`src/rtl/iq_sweep_ctrl.sv`:
```
// LO divider sweep sequencer: per divider restarts the LO, settles, integrates
// the I/Q bit streams, reports a magnitude metric and tracks the best divider.
module iq_sweep_ctrl #(
  parameter int DIV_MIN = 5,
  parameter int DIV_MAX = 8,
  parameter int SETTLE  = 16,
  parameter int DWELL   = 1024,
  parameter int CNT_W   = 16
) (
  input  logic             clk_27m,
  input  logic             rst_n,
  input  logic             start,
  input  logic             i_bit,
  input  logic             q_bit,
  output logic [7:0]       lo_div,
  output logic             lo_restart,
  output logic             busy,
  output logic             res_valid,
  input  logic             res_ready,
  output logic [7:0]       res_div,
  output logic [CNT_W:0]   res_mag,
  output logic             done,
  output logic [7:0]       best_div,
  output logic [CNT_W:0]   best_mag
);

  localparam int TW = (CNT_W > $clog2(SETTLE + 1)) ? CNT_W : $clog2(SETTLE + 1);
  localparam logic [7:0]    DIV_FIRST  = 8'(DIV_MIN);
  localparam logic [7:0]    DIV_LAST   = 8'(DIV_MAX);
  localparam logic [TW-1:0] SETTLE_END = TW'(SETTLE - 1);
  localparam logic [TW-1:0] DWELL_END  = TW'(DWELL - 1);
  localparam logic signed [CNT_W+1:0] DWELL_S = (CNT_W+2)'(DWELL);

  typedef enum logic [2:0] {
    ST_IDLE,
    ST_SETTLE,
    ST_INTEG,
    ST_REPORT,
    ST_FINISH
  } state_t;

  state_t            state_reg;
  logic [TW-1:0]     cnt_reg;
  logic [CNT_W-1:0]  i_cnt_reg;
  logic [CNT_W-1:0]  q_cnt_reg;
  logic [7:0]        run_div_reg;
  logic [CNT_W:0]    run_mag_reg;
  logic              run_first_reg;

  // The metric includes the sample of the last INTEG cycle, so it is formed
  // from the counters plus the current bits.
  logic [CNT_W-1:0]        i_sum, q_sum;
  logic signed [CNT_W+1:0] i_dev, q_dev;
  logic [CNT_W:0]          i_abs, q_abs, mag;

  assign i_sum = i_cnt_reg + CNT_W'(i_bit);
  assign q_sum = q_cnt_reg + CNT_W'(q_bit);
  assign i_dev = $signed({1'b0, i_sum, 1'b0}) - DWELL_S;
  assign q_dev = $signed({1'b0, q_sum, 1'b0}) - DWELL_S;
  assign i_abs = i_dev[CNT_W+1] ? (CNT_W+1)'(-i_dev) : i_dev[CNT_W:0];
  assign q_abs = q_dev[CNT_W+1] ? (CNT_W+1)'(-q_dev) : q_dev[CNT_W:0];
  assign mag   = i_abs + q_abs;

  always_ff @(posedge clk_27m) begin
    if (!rst_n) begin
      state_reg     <= ST_IDLE;
      cnt_reg       <= '0;
      i_cnt_reg     <= '0;
      q_cnt_reg     <= '0;
      run_div_reg   <= '0;
      run_mag_reg   <= '0;
      run_first_reg <= 1'b0;
      lo_div        <= DIV_FIRST;
      lo_restart    <= 1'b0;
      busy          <= 1'b0;
      res_valid     <= 1'b0;
      res_div       <= '0;
      res_mag       <= '0;
      done          <= 1'b0;
      best_div      <= '0;
      best_mag      <= '0;
    end else begin
      lo_restart <= 1'b0;
      done       <= 1'b0;
      case (state_reg)
        ST_IDLE: begin
          if (start) begin
            state_reg     <= ST_SETTLE;
            busy          <= 1'b1;
            lo_div        <= DIV_FIRST;
            lo_restart    <= 1'b1;
            cnt_reg       <= '0;
            i_cnt_reg     <= '0;
            q_cnt_reg     <= '0;
            run_div_reg   <= '0;
            run_mag_reg   <= '0;
            run_first_reg <= 1'b1;
          end
        end
        ST_SETTLE: begin
          if (cnt_reg == SETTLE_END) begin
            cnt_reg   <= '0;
            state_reg <= ST_INTEG;
          end else begin
            cnt_reg <= cnt_reg + TW'(1);
          end
        end
        ST_INTEG: begin
          i_cnt_reg <= i_sum;
          q_cnt_reg <= q_sum;
          if (cnt_reg == DWELL_END) begin
            cnt_reg   <= '0;
            state_reg <= ST_REPORT;
            res_valid <= 1'b1;
            res_div   <= lo_div;
            res_mag   <= mag;
            // Strict compare keeps the lower divider on ties.
            if (run_first_reg || (mag > run_mag_reg)) begin
              run_div_reg <= lo_div;
              run_mag_reg <= mag;
            end
            run_first_reg <= 1'b0;
          end else begin
            cnt_reg <= cnt_reg + TW'(1);
          end
        end
        ST_REPORT: begin
          if (res_ready) begin
            res_valid <= 1'b0;
            if (lo_div == DIV_LAST) begin
              state_reg <= ST_FINISH;
              done      <= 1'b1;
              best_div  <= run_div_reg;
              best_mag  <= run_mag_reg;
            end else begin
              state_reg  <= ST_SETTLE;
              lo_div     <= lo_div + 8'd1;
              lo_restart <= 1'b1;
              cnt_reg    <= '0;
              i_cnt_reg  <= '0;
              q_cnt_reg  <= '0;
            end
          end
        end
        ST_FINISH: begin
          state_reg <= ST_IDLE;
          busy      <= 1'b0;
        end
        default: begin
          state_reg <= ST_IDLE;
          busy      <= 1'b0;
        end
      endcase
    end
  end

endmodule

```
`config.mk`:
```
export PLATFORM = asap7
export DESIGN_NAME = iq_sweep_ctrl
export DESIGN_NICKNAME = d
export VERILOG_FILES = /design/src/rtl/iq_sweep_ctrl.sv
export SDC_FILE = /design/constraint.sdc
export NUM_CORES = 1
export LEC_CHECK = 0
export ABC_AREA = 1
export BUFFER_PORTS_ARGS = -buffer_cell BUFx2_ASAP7_75t_R
export CAP_MARGIN = 20
export CORE_ASPECT_RATIO = 1.25
export CORE_MARGIN = 3
export CORE_UTILIZATION = 50
export CORNER = TC
export CTS_BUF_LIST = BUFx16f_ASAP7_75t_R
export DETAILED_ROUTE_END_ITERATION = 10
export PLACE_DENSITY = 0.68
export SYNTH_ARGS = -nofsm -noshare
export SYNTH_HDL_FRONTEND = slang
export SYNTH_SLANG_ARGS = --single-unit
```
`constraint.sdc`:
```
# times in ps, capacitances in fF
create_clock -name clk_27m -period 2090 [get_ports clk_27m]
set_input_delay 209 -clock clk_27m [delete_from_list [all_inputs] [get_ports clk_27m]]
set_output_delay 209 -clock clk_27m [all_outputs]
set_load 0.5 [all_outputs]
```
Yosys cells after proc, flatten, opt, wreduce, memory -nomap -nowiden:

Index checks and enable logic that the tools add are counted.

* $add $sub $neg: 9
* magnitude comparators: 1
* equal/unequal tests: 12
* mux-type cells: 40
* bitwise logic cells: 1
* reductions and logical operators: 19

Operator list (count)
* 16-bit one-hot mux with 3 select lines: 2
* 17-bit 2-to-1 mux: 5
* 16-bit 2-to-1 mux: 5
* 16-bit one-hot mux with 4 select lines: 1
* 8-bit 2-to-1 mux: 6
* 17-bit by 11-bit subtractor with 18-bit output (second input constant): 2
* 17-bit negation: 2
* 17-bit one-hot mux with 2 select lines: 1
* 16-bit by 1-bit adder with 16-bit output: 2
* 8-bit one-hot mux with 2 select lines: 2
* 4-bit AND reduction: 5
* 17-bit adder: 1
* 17-bit > comparator: 1
* 16-bit by 1-bit adder with 16-bit output (second input constant): 1
* 16-bit by 10-bit == test with 1-bit output (second input constant): 1
* 16-bit by 4-bit == test with 1-bit output (second input constant): 1
* 3-bit 2-to-1 mux: 5
* 2-bit inequality test (second input constant): 6
* 3-bit one-hot mux with 4 select lines: 1
* 3-bit AND reduction: 4
* 8-bit by 1-bit adder with 8-bit output (second input constant): 1
* 8-bit by 4-bit == test with 1-bit output (second input constant): 1
* 1-bit 2-to-1 mux: 8
* 1-bit one-hot mux with 2 select lines: 4
* 10 further kinds: 14

* register bits: 139
* input bits: 6
* output and inout port bits: 62

Depth between registers and ports, before layout:

Gate-level depths: netlist of the first run.

* depth after elaboration: 10
* gate-level depth with buffers: 31
* gate-level depth less buffers: 29

Worst setup path after synthesis of the first run:

OpenSTA, ideal clock, no wires.

* kind: input -> register
* from: input q_bit
* to: register run_mag_reg[9]
* arrival: 843.3 ps
* required time: 2069.5 ps
* path slack: 1226.2 ps
* stages: 29
* path buffers: 2
* cell sequence: INVx2 > NOR2x2 > NAND3x1 > NOR2x1 > XOR2x2 > NOR2x1 > NAND2x1 > BUFx6f > OAI21x1 > NAND2x1 > INVx2 > FAx1 > OA211x2 > AO21x1 > AND2x2 > INVx1 > OAI21x1 > OAI21x1 > AOI21x1 > NOR2x1 > OAI21x1 > NAND2x1 > OAI21x1 > AOI21x1 > NOR2x1 > OAI21x1 > BUFx12f > NOR2x2 > NOR2x2

* cells in the longest elaborated chain, start to end: 9

Ends and longest elaborated chain
* start, declared: line 14 `input logic q_bit,`
* 16-bit by 1-bit adder with 16-bit output *: line 57 `assign q_sum = q_cnt_reg + CNT_W'(q_bit);`
* 17-bit by 11-bit subtractor with 18-bit output *: line 59 `assign q_dev = $signed({1'b0, q_sum, 1'b0}) - DWELL_S;`
* 17-bit negation: line 61 `assign q_abs = q_dev[CNT_W+1] ? (CNT_W+1)'(-q_dev) : q_dev[CNT_W:0];`
* 17-bit 2-to-1 mux *: line 61
* 17-bit adder *: line 62 `assign mag = i_abs + q_abs;`
* via mag[2]: line 54 `logic [CNT_W:0] i_abs, q_abs, mag;`
* 17-bit > comparator *: line 118 `if (run_first_reg || (mag > run_mag_reg)) begin`
* 1-bit logical OR *: line 118
* 2-bit inequality test (no line) *
* 4-bit AND reduction (no line) *
* end signal, assigned: line 120 `run_mag_reg <= mag;`
* end, declared: line 47 `logic [CNT_W:0] run_mag_reg;`

The timed path passes the listed nets; every way through them passes the cells marked *. The select of a mux whose other input is x is not followed.
A chain may end at the register's enable or synchronous reset.

Worst setup path after layout of the first run:

* from: input q_bit
* to: register run_div_reg[1]

* cells in the longest elaborated chain, start to end: 9

Ends and longest elaborated chain
* 16-bit by 1-bit adder with 16-bit output *: line 57
* 17-bit by 11-bit subtractor with 18-bit output *: line 59
* 17-bit negation: line 61
* 17-bit 2-to-1 mux *: line 61
* 17-bit adder *: line 62
* via mag[2]: line 54
* 17-bit > comparator *: line 118
* 1-bit logical OR *: line 118
* 2-bit inequality test (no line) *
* 4-bit AND reduction (no line) *
* end signal, assigned: line 119 `run_div_reg <= lo_div;`
* end, declared: line 46 `logic [7:0] run_div_reg;`

The timed path passes the listed nets; every way through them passes the cells marked *.

==> flow_metrics.env, run 1 <==
export IMPL_status="finished, final reports clean"
export IMPL_synth_cell_types=41
export IMPL_worst_pin_slew_ps=217.4
export IMPL_vias_per_cell=6.757
export IMPL_timing_rr_end="run_div_reg[1]"
export IMPL_final_cells=1587
export IMPL_min_path_cells=1
export IMPL_path_common_cell="OAI21x1"
export IMPL_total_leakage_power_nw=160.5
export IMPL_synth_cells=1385
export IMPL_setup_viol=0
export IMPL_async_reset_ff_share_pct=0
export IMPL_ir_drop_uv=1220
export IMPL_insertion_delay_ps=63
export IMPL_seqCellArea_sq_um=39.66
export IMPL_fillers=1676
export IMPL_drtAntennaViolNets=0
export IMPL_wl_um=3127
export IMPL_synth_area_sq_um=160.9
export IMPL_ios=68
export IMPL_cts_buffers_inserted=17
export IMPL_synth_area_leaders="DFFHQNx1, NAND2x1, OAI21x1"
export IMPL_cp_max_fo=24
export IMPL_post_cts_setup_buffers=0
export IMPL_finalSetupTns_ps=0
export IMPL_period_minus_slack_ps=941.6
export IMPL_vias=10724
export IMPL_ys_seq_area_share_pct=24.65
export IMPL_gp_congestion=0.5879
export IMPL_start_util_pct=51.07
export IMPL_slew_viol_final=0
export IMPL_crit_path_max_incr_delay_ps=95
export IMPL_whs_ps=58.52
export IMPL_final_area_sq_um=173.9
export IMPL_track_usage_pct=6.659
export IMPL_multi_input_area_sq_um=105.9
export IMPL_grt_pass1_vias=10080
export IMPL_num_antenna_cells=0
export IMPL_cts_sinks=136
export IMPL_ys_flop_type="DFFHQNx1"
export IMPL_die_h_um=26.06
export IMPL_ctsResizeCount=0
export IMPL_r2r_cells=27
export IMPL_drc_errors=0
export IMPL_hp_class="reg2reg"
export IMPL_rsz0062_at_grt="no"
export IMPL_hpwlAfterDp_um=2518
export IMPL_max_freq_mhz=1062
export IMPL_cp_slowest_cell="FAx1"
export IMPL_place_port_buffers=65
export IMPL_hold_viol=0
export IMPL_final_layout_size_suffix_gt1_share_pct=29.84
export IMPL_fin_nets=1435
export IMPL_fin_crit_sh_pct=45.05
export IMPL_synth_warnings=1
export IMPL_dieArea_sq_um=574.4
export IMPL_synth_seq_cells=136
export IMPL_fin_total_pwr_w=0.0003680
export IMPL_hp_start="lo_div[3]"
export IMPL_cts_tree="built"
export IMPL_cts_hold_buf=0
export IMPL_synth_top_area_share_pct=24.65
export IMPL_layout_common_cells="INVx1, NAND2x1, DFFHQNx1, NOR2x1, OAI21x1"
export IMPL_place_area_sq_um=166.3
export IMPL_cts_root_buf="BUFx16f"
export IMPL_cp_required_ps=2132
export IMPL_rows=73
export IMPL_rrSetupSlack_ps=1240
export IMPL_drt_iter0_drc=212
export IMPL_fin_worst_skew_ps=7.413
export IMPL_crit_path_end_kind="flip-flop"
export IMPL_final_common_cell="INVx1"
export IMPL_die_w_um=22.04
export IMPL_firstDrtPassIters=4
export IMPL_crit_type="in2reg"
export IMPL_r2r_start="q_cnt_reg[1]"
export IMPL_dp_cells=1555
export IMPL_cp_start_kind="input port"
export IMPL_overflow=0
export IMPL_max_slew_margin_pct=32.06
export IMPL_clkTransAtPathRegs_ps=12
export IMPL_critPathArrivalTime_ps=984
export IMPL_grt_pass1_wl_um=5041
export IMPL_core_area_sq_um=315.0
export IMPL_hold_path_end="lo_div[3]"
export IMPL_maxCapViolCount=0
export IMPL_htree_levels=4
export IMPL_yosysTopAreaCell="DFFHQNx1"
export IMPL_synth_avg_cell_area_sq_um=0.1162
export IMPL_area_growth_pct=8.102
export IMPL_routedWlPerCell_um=1.970
export IMPL_power_density_nw_per_um2=2116
export IMPL_ctsLongestPathBuffers=2
export IMPL_grt_max_degree=59
how the worst max path moves through the flow:
| stage | from | to | slack, ps | depth (start not counted) |
|---|---|---|---|---|
| global route | q_bit | run_mag_reg[1] | 1119 | 29 |
| detailed placement | q_bit | run_mag_reg[3] | 1087 | 29 |
| CTS | q_bit | run_mag_reg[3] | 1153 | 29 |
| global placement | q_bit | run_mag_reg[1] | 1100 | 29 |
| finish | q_bit | run_div_reg[1] | 1148 | 29 |
| floorplan | q_bit | run_mag_reg[9] | 1226 | 29 |
cell type report:
class / instances / area share (%)
multi-input combinational: 953 / 60.87
sequential: 136 / 22.80
inverter: 248 / 6.413
clock buffer: 18 / 3.320
timing repair buffer: 70 / 3.051
tap: 146 / 2.448
clock inverter: 14 / 1.048
tie: 2 / 0.05030
where the power goes:
| part | switching (W) | leakage (nW) | internal [W] |
|---|---|---|---|
| clock | 0.0000418 | 10.9 | 0.0000627 |
| combinational | 0.000108 | 120 | 0.0000589 |
| sequential | 0.00000679 | 29.9 | 0.0000892 |
| total | 0.000157 | 160 | 0.000211 |
routing by layer:
metal  routed length, um  global-route usage [%]
M7                     0                       0
M6                     0                       0
M5                    74                   1.545
M4                   150                   1.449
M3                  1639                   14.45
M2                  1263                   14.51
synth_stat cells (4+ instances only):
cell type	n
NAND2x1	149
XOR2x2	59
INVx3	4
AND2x2	80
BUFx2	38
OAI21x1	106
OA211x2	34
NAND2x2	31
BUFx6f	4
XNOR2x2	5
NOR3x1	5
OA21x2	41
NOR2x2	58
INVx1	233
AOI21x1	72
DFFHQNx1	136
INVx2	10
NAND3x2	4
AO32x1	28
AND3x1	43
AO21x1	44
NAND3x1	39
OR3x1	6
NOR2x1	131
OR4x1	4
cells by family (layout without fill, tap and decap cells):
| family | after synthesis | after routing | share of synthesized area (%) |
|---|---|---|---|
| and+or+nand+nor | 553 | 553 | 35.89 |
| AOI/OAI and AO/OA | 333 | 333 | 23.21 |
| buffers and inverters | 295 | 350 | 9.524 |
| DFF | 136 | 136 | 24.65 |
| xor gates and xnor gates | 65 | 65 | 6.488 |
| adders and majority gates | 2 | 2 | 0.2084 |
| other | 1 | 2 | 0.02719 |
worst max-delay path, delay by kind of cell:
| kind | cells | cell delay (ps) |
|---|---|---|
| xor+xnor | 1 | 43 |
| buf+inv | 5 | 142 |
| simple gates | 12 | 292 |
| fa+ha+maj | 1 | 95 |
| compound gates | 10 | 183 |
metrics by stage:
step                      util (%)  setup slack [ps]
after detailed placement     52.80              1087
after global routing         55.21              1119
after global placement       52.73              1100
after CTS                    55.21              1153
final                        55.21              1148
after floorplan                  -              1226
No activity file was read; power rests on OpenSTA's default activity.
==> run 2: changes to the inputs <==
--- a/config.mk
+++ b/config.mk
@@ -14,7 +14,7 @@
 export CORNER = TC
 export CTS_BUF_LIST = BUFx16f_ASAP7_75t_R
 export DETAILED_ROUTE_END_ITERATION = 10
-export PLACE_DENSITY = 0.68
+export PLACE_DENSITY = 0.71
 export SYNTH_ARGS = -nofsm -noshare
 export SYNTH_HDL_FRONTEND = slang
 export SYNTH_SLANG_ARGS = --single-unit
==> constraint.sdc (replaced) <==
# times in ps, capacitances in fF
create_clock -name clk_27m -period 760 [get_ports clk_27m]
set_input_delay 76 -clock clk_27m [delete_from_list [all_inputs] [get_ports clk_27m]]
set_output_delay 76 -clock clk_27m [all_outputs]
set_load 0.5 [all_outputs]
==> run 2 against run 1 <==
Effect of this change:
- clock power increased to 2.6 times the previous value
- core utilization up 0.25 points
- sequential share of layout area decreased by 0.10 points
- register-to-register slack worse by 1200 ps
- critical path type is now reg2reg
- critical endpoint is now run_div_reg[4]
- largest cell class unchanged
==> flow_metrics.env, run 2 (synthesis gave the netlist of run 1 again) <==
export IMPL_status="finished, final reports clean"
export IMPL_cp_max_fo=24
export IMPL_die_w_um=22.04
export IMPL_hp_class="in2reg"
export IMPL_start_util_pct=51.07
export IMPL_dieArea_sq_um=574.4
export IMPL_grt_pass1_vias=9946
export IMPL_vias_per_cell=6.783
export IMPL_die_h_um=26.06
export IMPL_final_layout_size_suffix_gt1_share_pct=30.37
export IMPL_drt_iter0_drc=171
export IMPL_rows=73
export IMPL_hp_start="res_ready"
export IMPL_fin_total_pwr_w=0.001004
export IMPL_vias=10840
export IMPL_crit_path_end_kind="flip-flop"
export IMPL_slew_viol_final=0
export IMPL_maxCapViolCount=0
export IMPL_r2r_start="q_cnt_reg[1]"
export IMPL_ctsResizeCount=0
export IMPL_firstDrtPassIters=4
export IMPL_clkTransAtPathRegs_ps=12
export IMPL_pre_cts_ws_ps=13.68
export IMPL_drc_errors=0
export IMPL_cts_tree="built"
export IMPL_grt_pass1_wl_um=4991
export IMPL_num_antenna_cells=0
export IMPL_overflow=0
export IMPL_routedWlPerCell_um=1.917
export IMPL_crit_path_max_incr_delay_ps=76
export IMPL_hpwlAfterDp_um=2482
export IMPL_rsz0062_at_grt="no"
export IMPL_ir_drop_uv=3436
export IMPL_drtAntennaViolNets=0
export IMPL_path_common_cell="NAND2x1"
export IMPL_power_density_nw_per_um2=5748
export IMPL_max_slew_margin_pct=30.06
export IMPL_area_growth_pct=8.600
export IMPL_fin_worst_skew_ps=6.301
export IMPL_crit_type="reg2reg"
export IMPL_layout_common_cells="INVx1, NAND2x1, DFFHQNx1, NOR2x1, OAI21x1"
export IMPL_wl_um=3064
export IMPL_cp_slowest_cell="DFFHQNx1"
export IMPL_cts_sinks=136
export IMPL_total_leakage_power_nw=162.1
export IMPL_finalSetupTns_ps=0
export IMPL_top_usage_layer="M2"
export IMPL_grt_max_degree=60
export IMPL_insertion_delay_ps=62
export IMPL_gp_congestion=0.5651
export IMPL_setup_viol=0
export IMPL_grtUsagem4_pct=1.328
export IMPL_fin_nets=1446
export IMPL_worst_slack_ps=36.85
export IMPL_ios=68
export IMPL_cp_required_ps=799
export IMPL_startpoint="q_cnt_reg[1]"
export IMPL_place_port_buffers=65
export IMPL_grt_m3_usage_pct=14.22
export IMPL_cts_hold_buf=0
export IMPL_core_area_sq_um=315.0
export IMPL_critPathArrivalTime_ps=762
export IMPL_htree_levels=4
export IMPL_period_minus_slack_ps=723.2
export IMPL_worst_pin_slew_ps=223.8
export IMPL_cts_root_buf="BUFx16f"
export IMPL_hold_viol=0
export IMPL_use_m2_pct=14.59
export IMPL_cts_buffers_inserted=17
export IMPL_cp_start_kind="flip-flop"
export IMPL_track_usage_pct=6.544
export IMPL_fin_crit_sh_pct=95.15
export IMPL_final_common_cell="INVx1"
export IMPL_ctsLongestPathBuffers=2
export IMPL_max_freq_mhz=1383
run 2: cell types whose count changed in the layout (fill, tap and decap cells not counted), sizes merged:
cell | previous run | this run
BUF | 88 | 99
run 2: per-layer routing:
metal	vias up	wire (um)
M7	-	0
M6	0	0
M5	0	56
M4	61	173
M3	367	1616
M2	5899	1218
M1	4513	-
run 2: what timing repair did:
item / CTS / global route
setup buffers: 0 / 2
endpoints found under the hold margin: 0 / 0
setup endpoints to repair: 0 / 8
run 2: critical path: cells and delay by family (launching register included):
family,cells,cell delay (ps)
flip-flops,1,76
XOR/XNOR,1,43
AND/OR/NAND/NOR,14,319
AO/OA/AOI/OAI,8,159
buffers and inverters,3,89
run 2: stage by stage:
step	hold slack [ps]	utilization, %	cell area [sq um]	cells
detailed placement	58.53	53.06	167.2	1564
floorplan	56.31	-	160.9	1386
global route	38.93	55.46	174.7	1598
global placement	58.18	53.06	167.2	1564
CTS	36.38	55.41	174.6	1596
finish	40.21	55.46	174.7	1598
run 2: final cells by class:
class,count,area [sq um]
fillers,1683,140.3
tie cells,2,0.08748
flip-flops and latches,136,39.66
clock buffers,18,5.774
well taps,146,4.257
inverters,248,11.15
repair buffers,81,6.328
clock inverters,14,1.604
multi-input cells,953,105.9
run 2: final timing paths:
| check | to | slack (ps) | cells after the start |
|---|---|---|---|
| max | run_div_reg[4] | 37 | 26 |
| max reg2reg | run_div_reg[4] | 37 | 26 |
| min | done | 40 | 2 |
| min reg2reg | lo_div[3] | 58 | 1 |
run 2: where the power goes:
part / internal, W / switching [W]
Sequential: 0.000245 / 0.0000181
Clock: 0.000170 / 0.000108
Combinational: 0.000164 / 0.000298
==> run 3: changes to the inputs <==
--- a/config.mk
+++ b/config.mk
@@ -14,7 +14,7 @@
 export CORNER = TC
 export CTS_BUF_LIST = BUFx16f_ASAP7_75t_R
 export DETAILED_ROUTE_END_ITERATION = 10
-export PLACE_DENSITY = 0.71
+export PLACE_DENSITY = 0.81
 export SYNTH_ARGS = -nofsm -noshare
 export SYNTH_HDL_FRONTEND = slang
 export SYNTH_SLANG_ARGS = --single-unit
==> run 3 against run 2 <==
Effect of this change:
- die area unchanged
- largest power group unchanged
- critical path depth unchanged
- largest cell class unchanged
- critical path type unchanged
- clock-buffer cell count is the same
- first-iteration DRC count increased by 0.58%
- power hardly changed
==> flow_metrics.env, run 3 (synthesis gave the netlist of run 1 again) <==
export IMPL_final_cells=1599
export IMPL_r2r_cells=26
export IMPL_htree_levels=4
export IMPL_cp_required_ps=799
export IMPL_worst_slack_ps=27.43
export IMPL_final_common_cell="INVx1"
export IMPL_hp_class="in2reg"
export IMPL_crit_path_max_incr_delay_ps=71
export IMPL_grt_pass1_vias=10016
export IMPL_final_layout_size_suffix_gt1_share_pct=30.70
export IMPL_total_leakage_power_nw=162.8
export IMPL_critPathArrivalTime_ps=771
export IMPL_layout_common_cells="INVx1, NAND2x1, DFFHQNx1, NOR2x1, OAI21x1"
export IMPL_max_slew_margin_pct=32.17
export IMPL_core_area_sq_um=315.0
export IMPL_routedWlPerCell_um=1.914
export IMPL_gp_congestion=0.5758
export IMPL_timing_rr_end="run_div_reg[4]"
export IMPL_ir_drop_uv=4765
export IMPL_slew_viol_final=0
export IMPL_overflow=0
export IMPL_fin_nets=1448
export IMPL_power_density_nw_per_um2=5743
export IMPL_maxCapViolCount=0
export IMPL_vias=10809
export IMPL_vias_per_cell=6.760
export IMPL_dp_cells=1565
export IMPL_start_util_pct=51.07
export IMPL_fin_worst_skew_ps=6.394
export IMPL_cts_tree="built"
export IMPL_cp_start_kind="flip-flop"
export IMPL_num_antenna_cells=0
export IMPL_status="finished, final reports clean"
export IMPL_dieArea_sq_um=574.4
export IMPL_period_minus_slack_ps=732.6
export IMPL_grt_max_degree=56
export IMPL_cts_sinks=136
export IMPL_pre_cts_ws_ps=-0.6737
export IMPL_hold_viol=0
export IMPL_rows=73
export IMPL_grt_pass1_wl_um=4953
export IMPL_insertion_delay_ps=61
export IMPL_r2r_start="i_cnt_reg[0]"
export IMPL_hold_path_end="done"
export IMPL_die_h_um=26.06
export IMPL_final_core_util_pct=55.47
export IMPL_worst_pin_slew_ps=217.1
export IMPL_track_usage_pct=6.471
export IMPL_drt_iter0_drc=172
export IMPL_ctsLongestPathBuffers=2
export IMPL_ios=68
export IMPL_area_growth_pct=8.618
export IMPL_max_freq_mhz=1365
export IMPL_fin_total_pwr_w=0.001004
export IMPL_die_w_um=22.04
export IMPL_fillers=1560
export IMPL_min_path_cells=2
export IMPL_wl_um=3060
export IMPL_crit_path_end_kind="flip-flop"
export IMPL_fin_crit_sh_pct=96.39
export IMPL_cts_root_buf="BUFx16f"
export IMPL_crit_type="reg2reg"
export IMPL_setup_viol=0
export IMPL_place_port_buffers=65
export IMPL_hp_start="res_ready"
export IMPL_hpwlAfterDp_um=2518
export IMPL_cts_buffers_inserted=17
export IMPL_firstDrtPassIters=4
export IMPL_place_area_sq_um=167.3
export IMPL_clkTransAtPathRegs_ps=13
export IMPL_cp_slowest_cell="DFFHQNx1"
export IMPL_final_area_sq_um=174.8
export IMPL_drtAntennaViolNets=0
export IMPL_drc_errors=0
export IMPL_rrSetupSlack_ps=27
export IMPL_cp_max_fo=13
## run 3: layout make-up
cell class | count | area [sq um] | share of cell area [%]
tap | 146 | 4.257 | 2.436
timing repair buffer | 83 | 6.503 | 3.721
clock inverter | 13 | 1.371 | 0.7842
sequential | 136 | 39.69 | 22.71
clock buffer | 18 | 5.774 | 3.304
inverter | 248 | 11.15 | 6.382
multi-input combinational | 953 | 105.9 | 60.61
tie | 2 | 0.08748 | 0.05006
## run 3: how the worst max path moves through the flow
stage / cells past startpoint / slack, ps / endpoint / from
after floorplan: 28 / 21 / run_mag_reg[9] / q_cnt_reg[1]
after global placement: 29 / 15 / run_div_reg[6] / q_bit
after CTS: 29 / 22 / run_div_reg[0] / q_cnt_reg[0]
final: 26 / 27 / run_div_reg[4] / i_cnt_reg[0]
after detailed placement: 29 / -0.7 / run_div_reg[5] / q_bit
after global routing: 27 / -0.9 / run_div_reg[0] / q_cnt_reg[1]
## run 3: per-stage QoR
step / setup TNS, ps / hold slack, ps
after floorplan: 0 / 56.31
final: 0 / 40.55
after detailed placement: -1.987 / 57.97
after global placement: 0 / 58.16
after global routing: -1.413 / 39.75
after CTS: 0 / 37.08
## run 3: repair_timing
item                                    in CTS  in global routing
endpoints found under the setup margin       0                 24
setup buffers                                0                  3
gates resized for setup                      0                  3
hold buffers                                 0                  0
## run 3: per-layer routing
layer | global-route usage, % | wire, um
M7 | 0 | 0
M6 | 0 | 0
M5 | 1.277 | 54
M4 | 1.119 | 193
M3 | 14.65 | 1676
M2 | 13.84 | 1136
## run 3: worst max-delay path, delay by kind of cell, from the launching register on
kind | cells | cell delay [ps]
simple gates | 14 | 319
flops | 1 | 71
xor+xnor | 1 | 46
compound gates | 7 | 155
buf+inv | 4 | 103
## run 3: report_power, final
group	internal [W]	switching [W]	total (W)	leakage (nW)
Clock	0.000170	0.000106	0.000276	10.6
Sequential	0.000246	0.0000179	0.000263	30.0
Combinational	0.000164	0.000300	0.000464	122
Total	0.000579	0.000424	0.00100	163
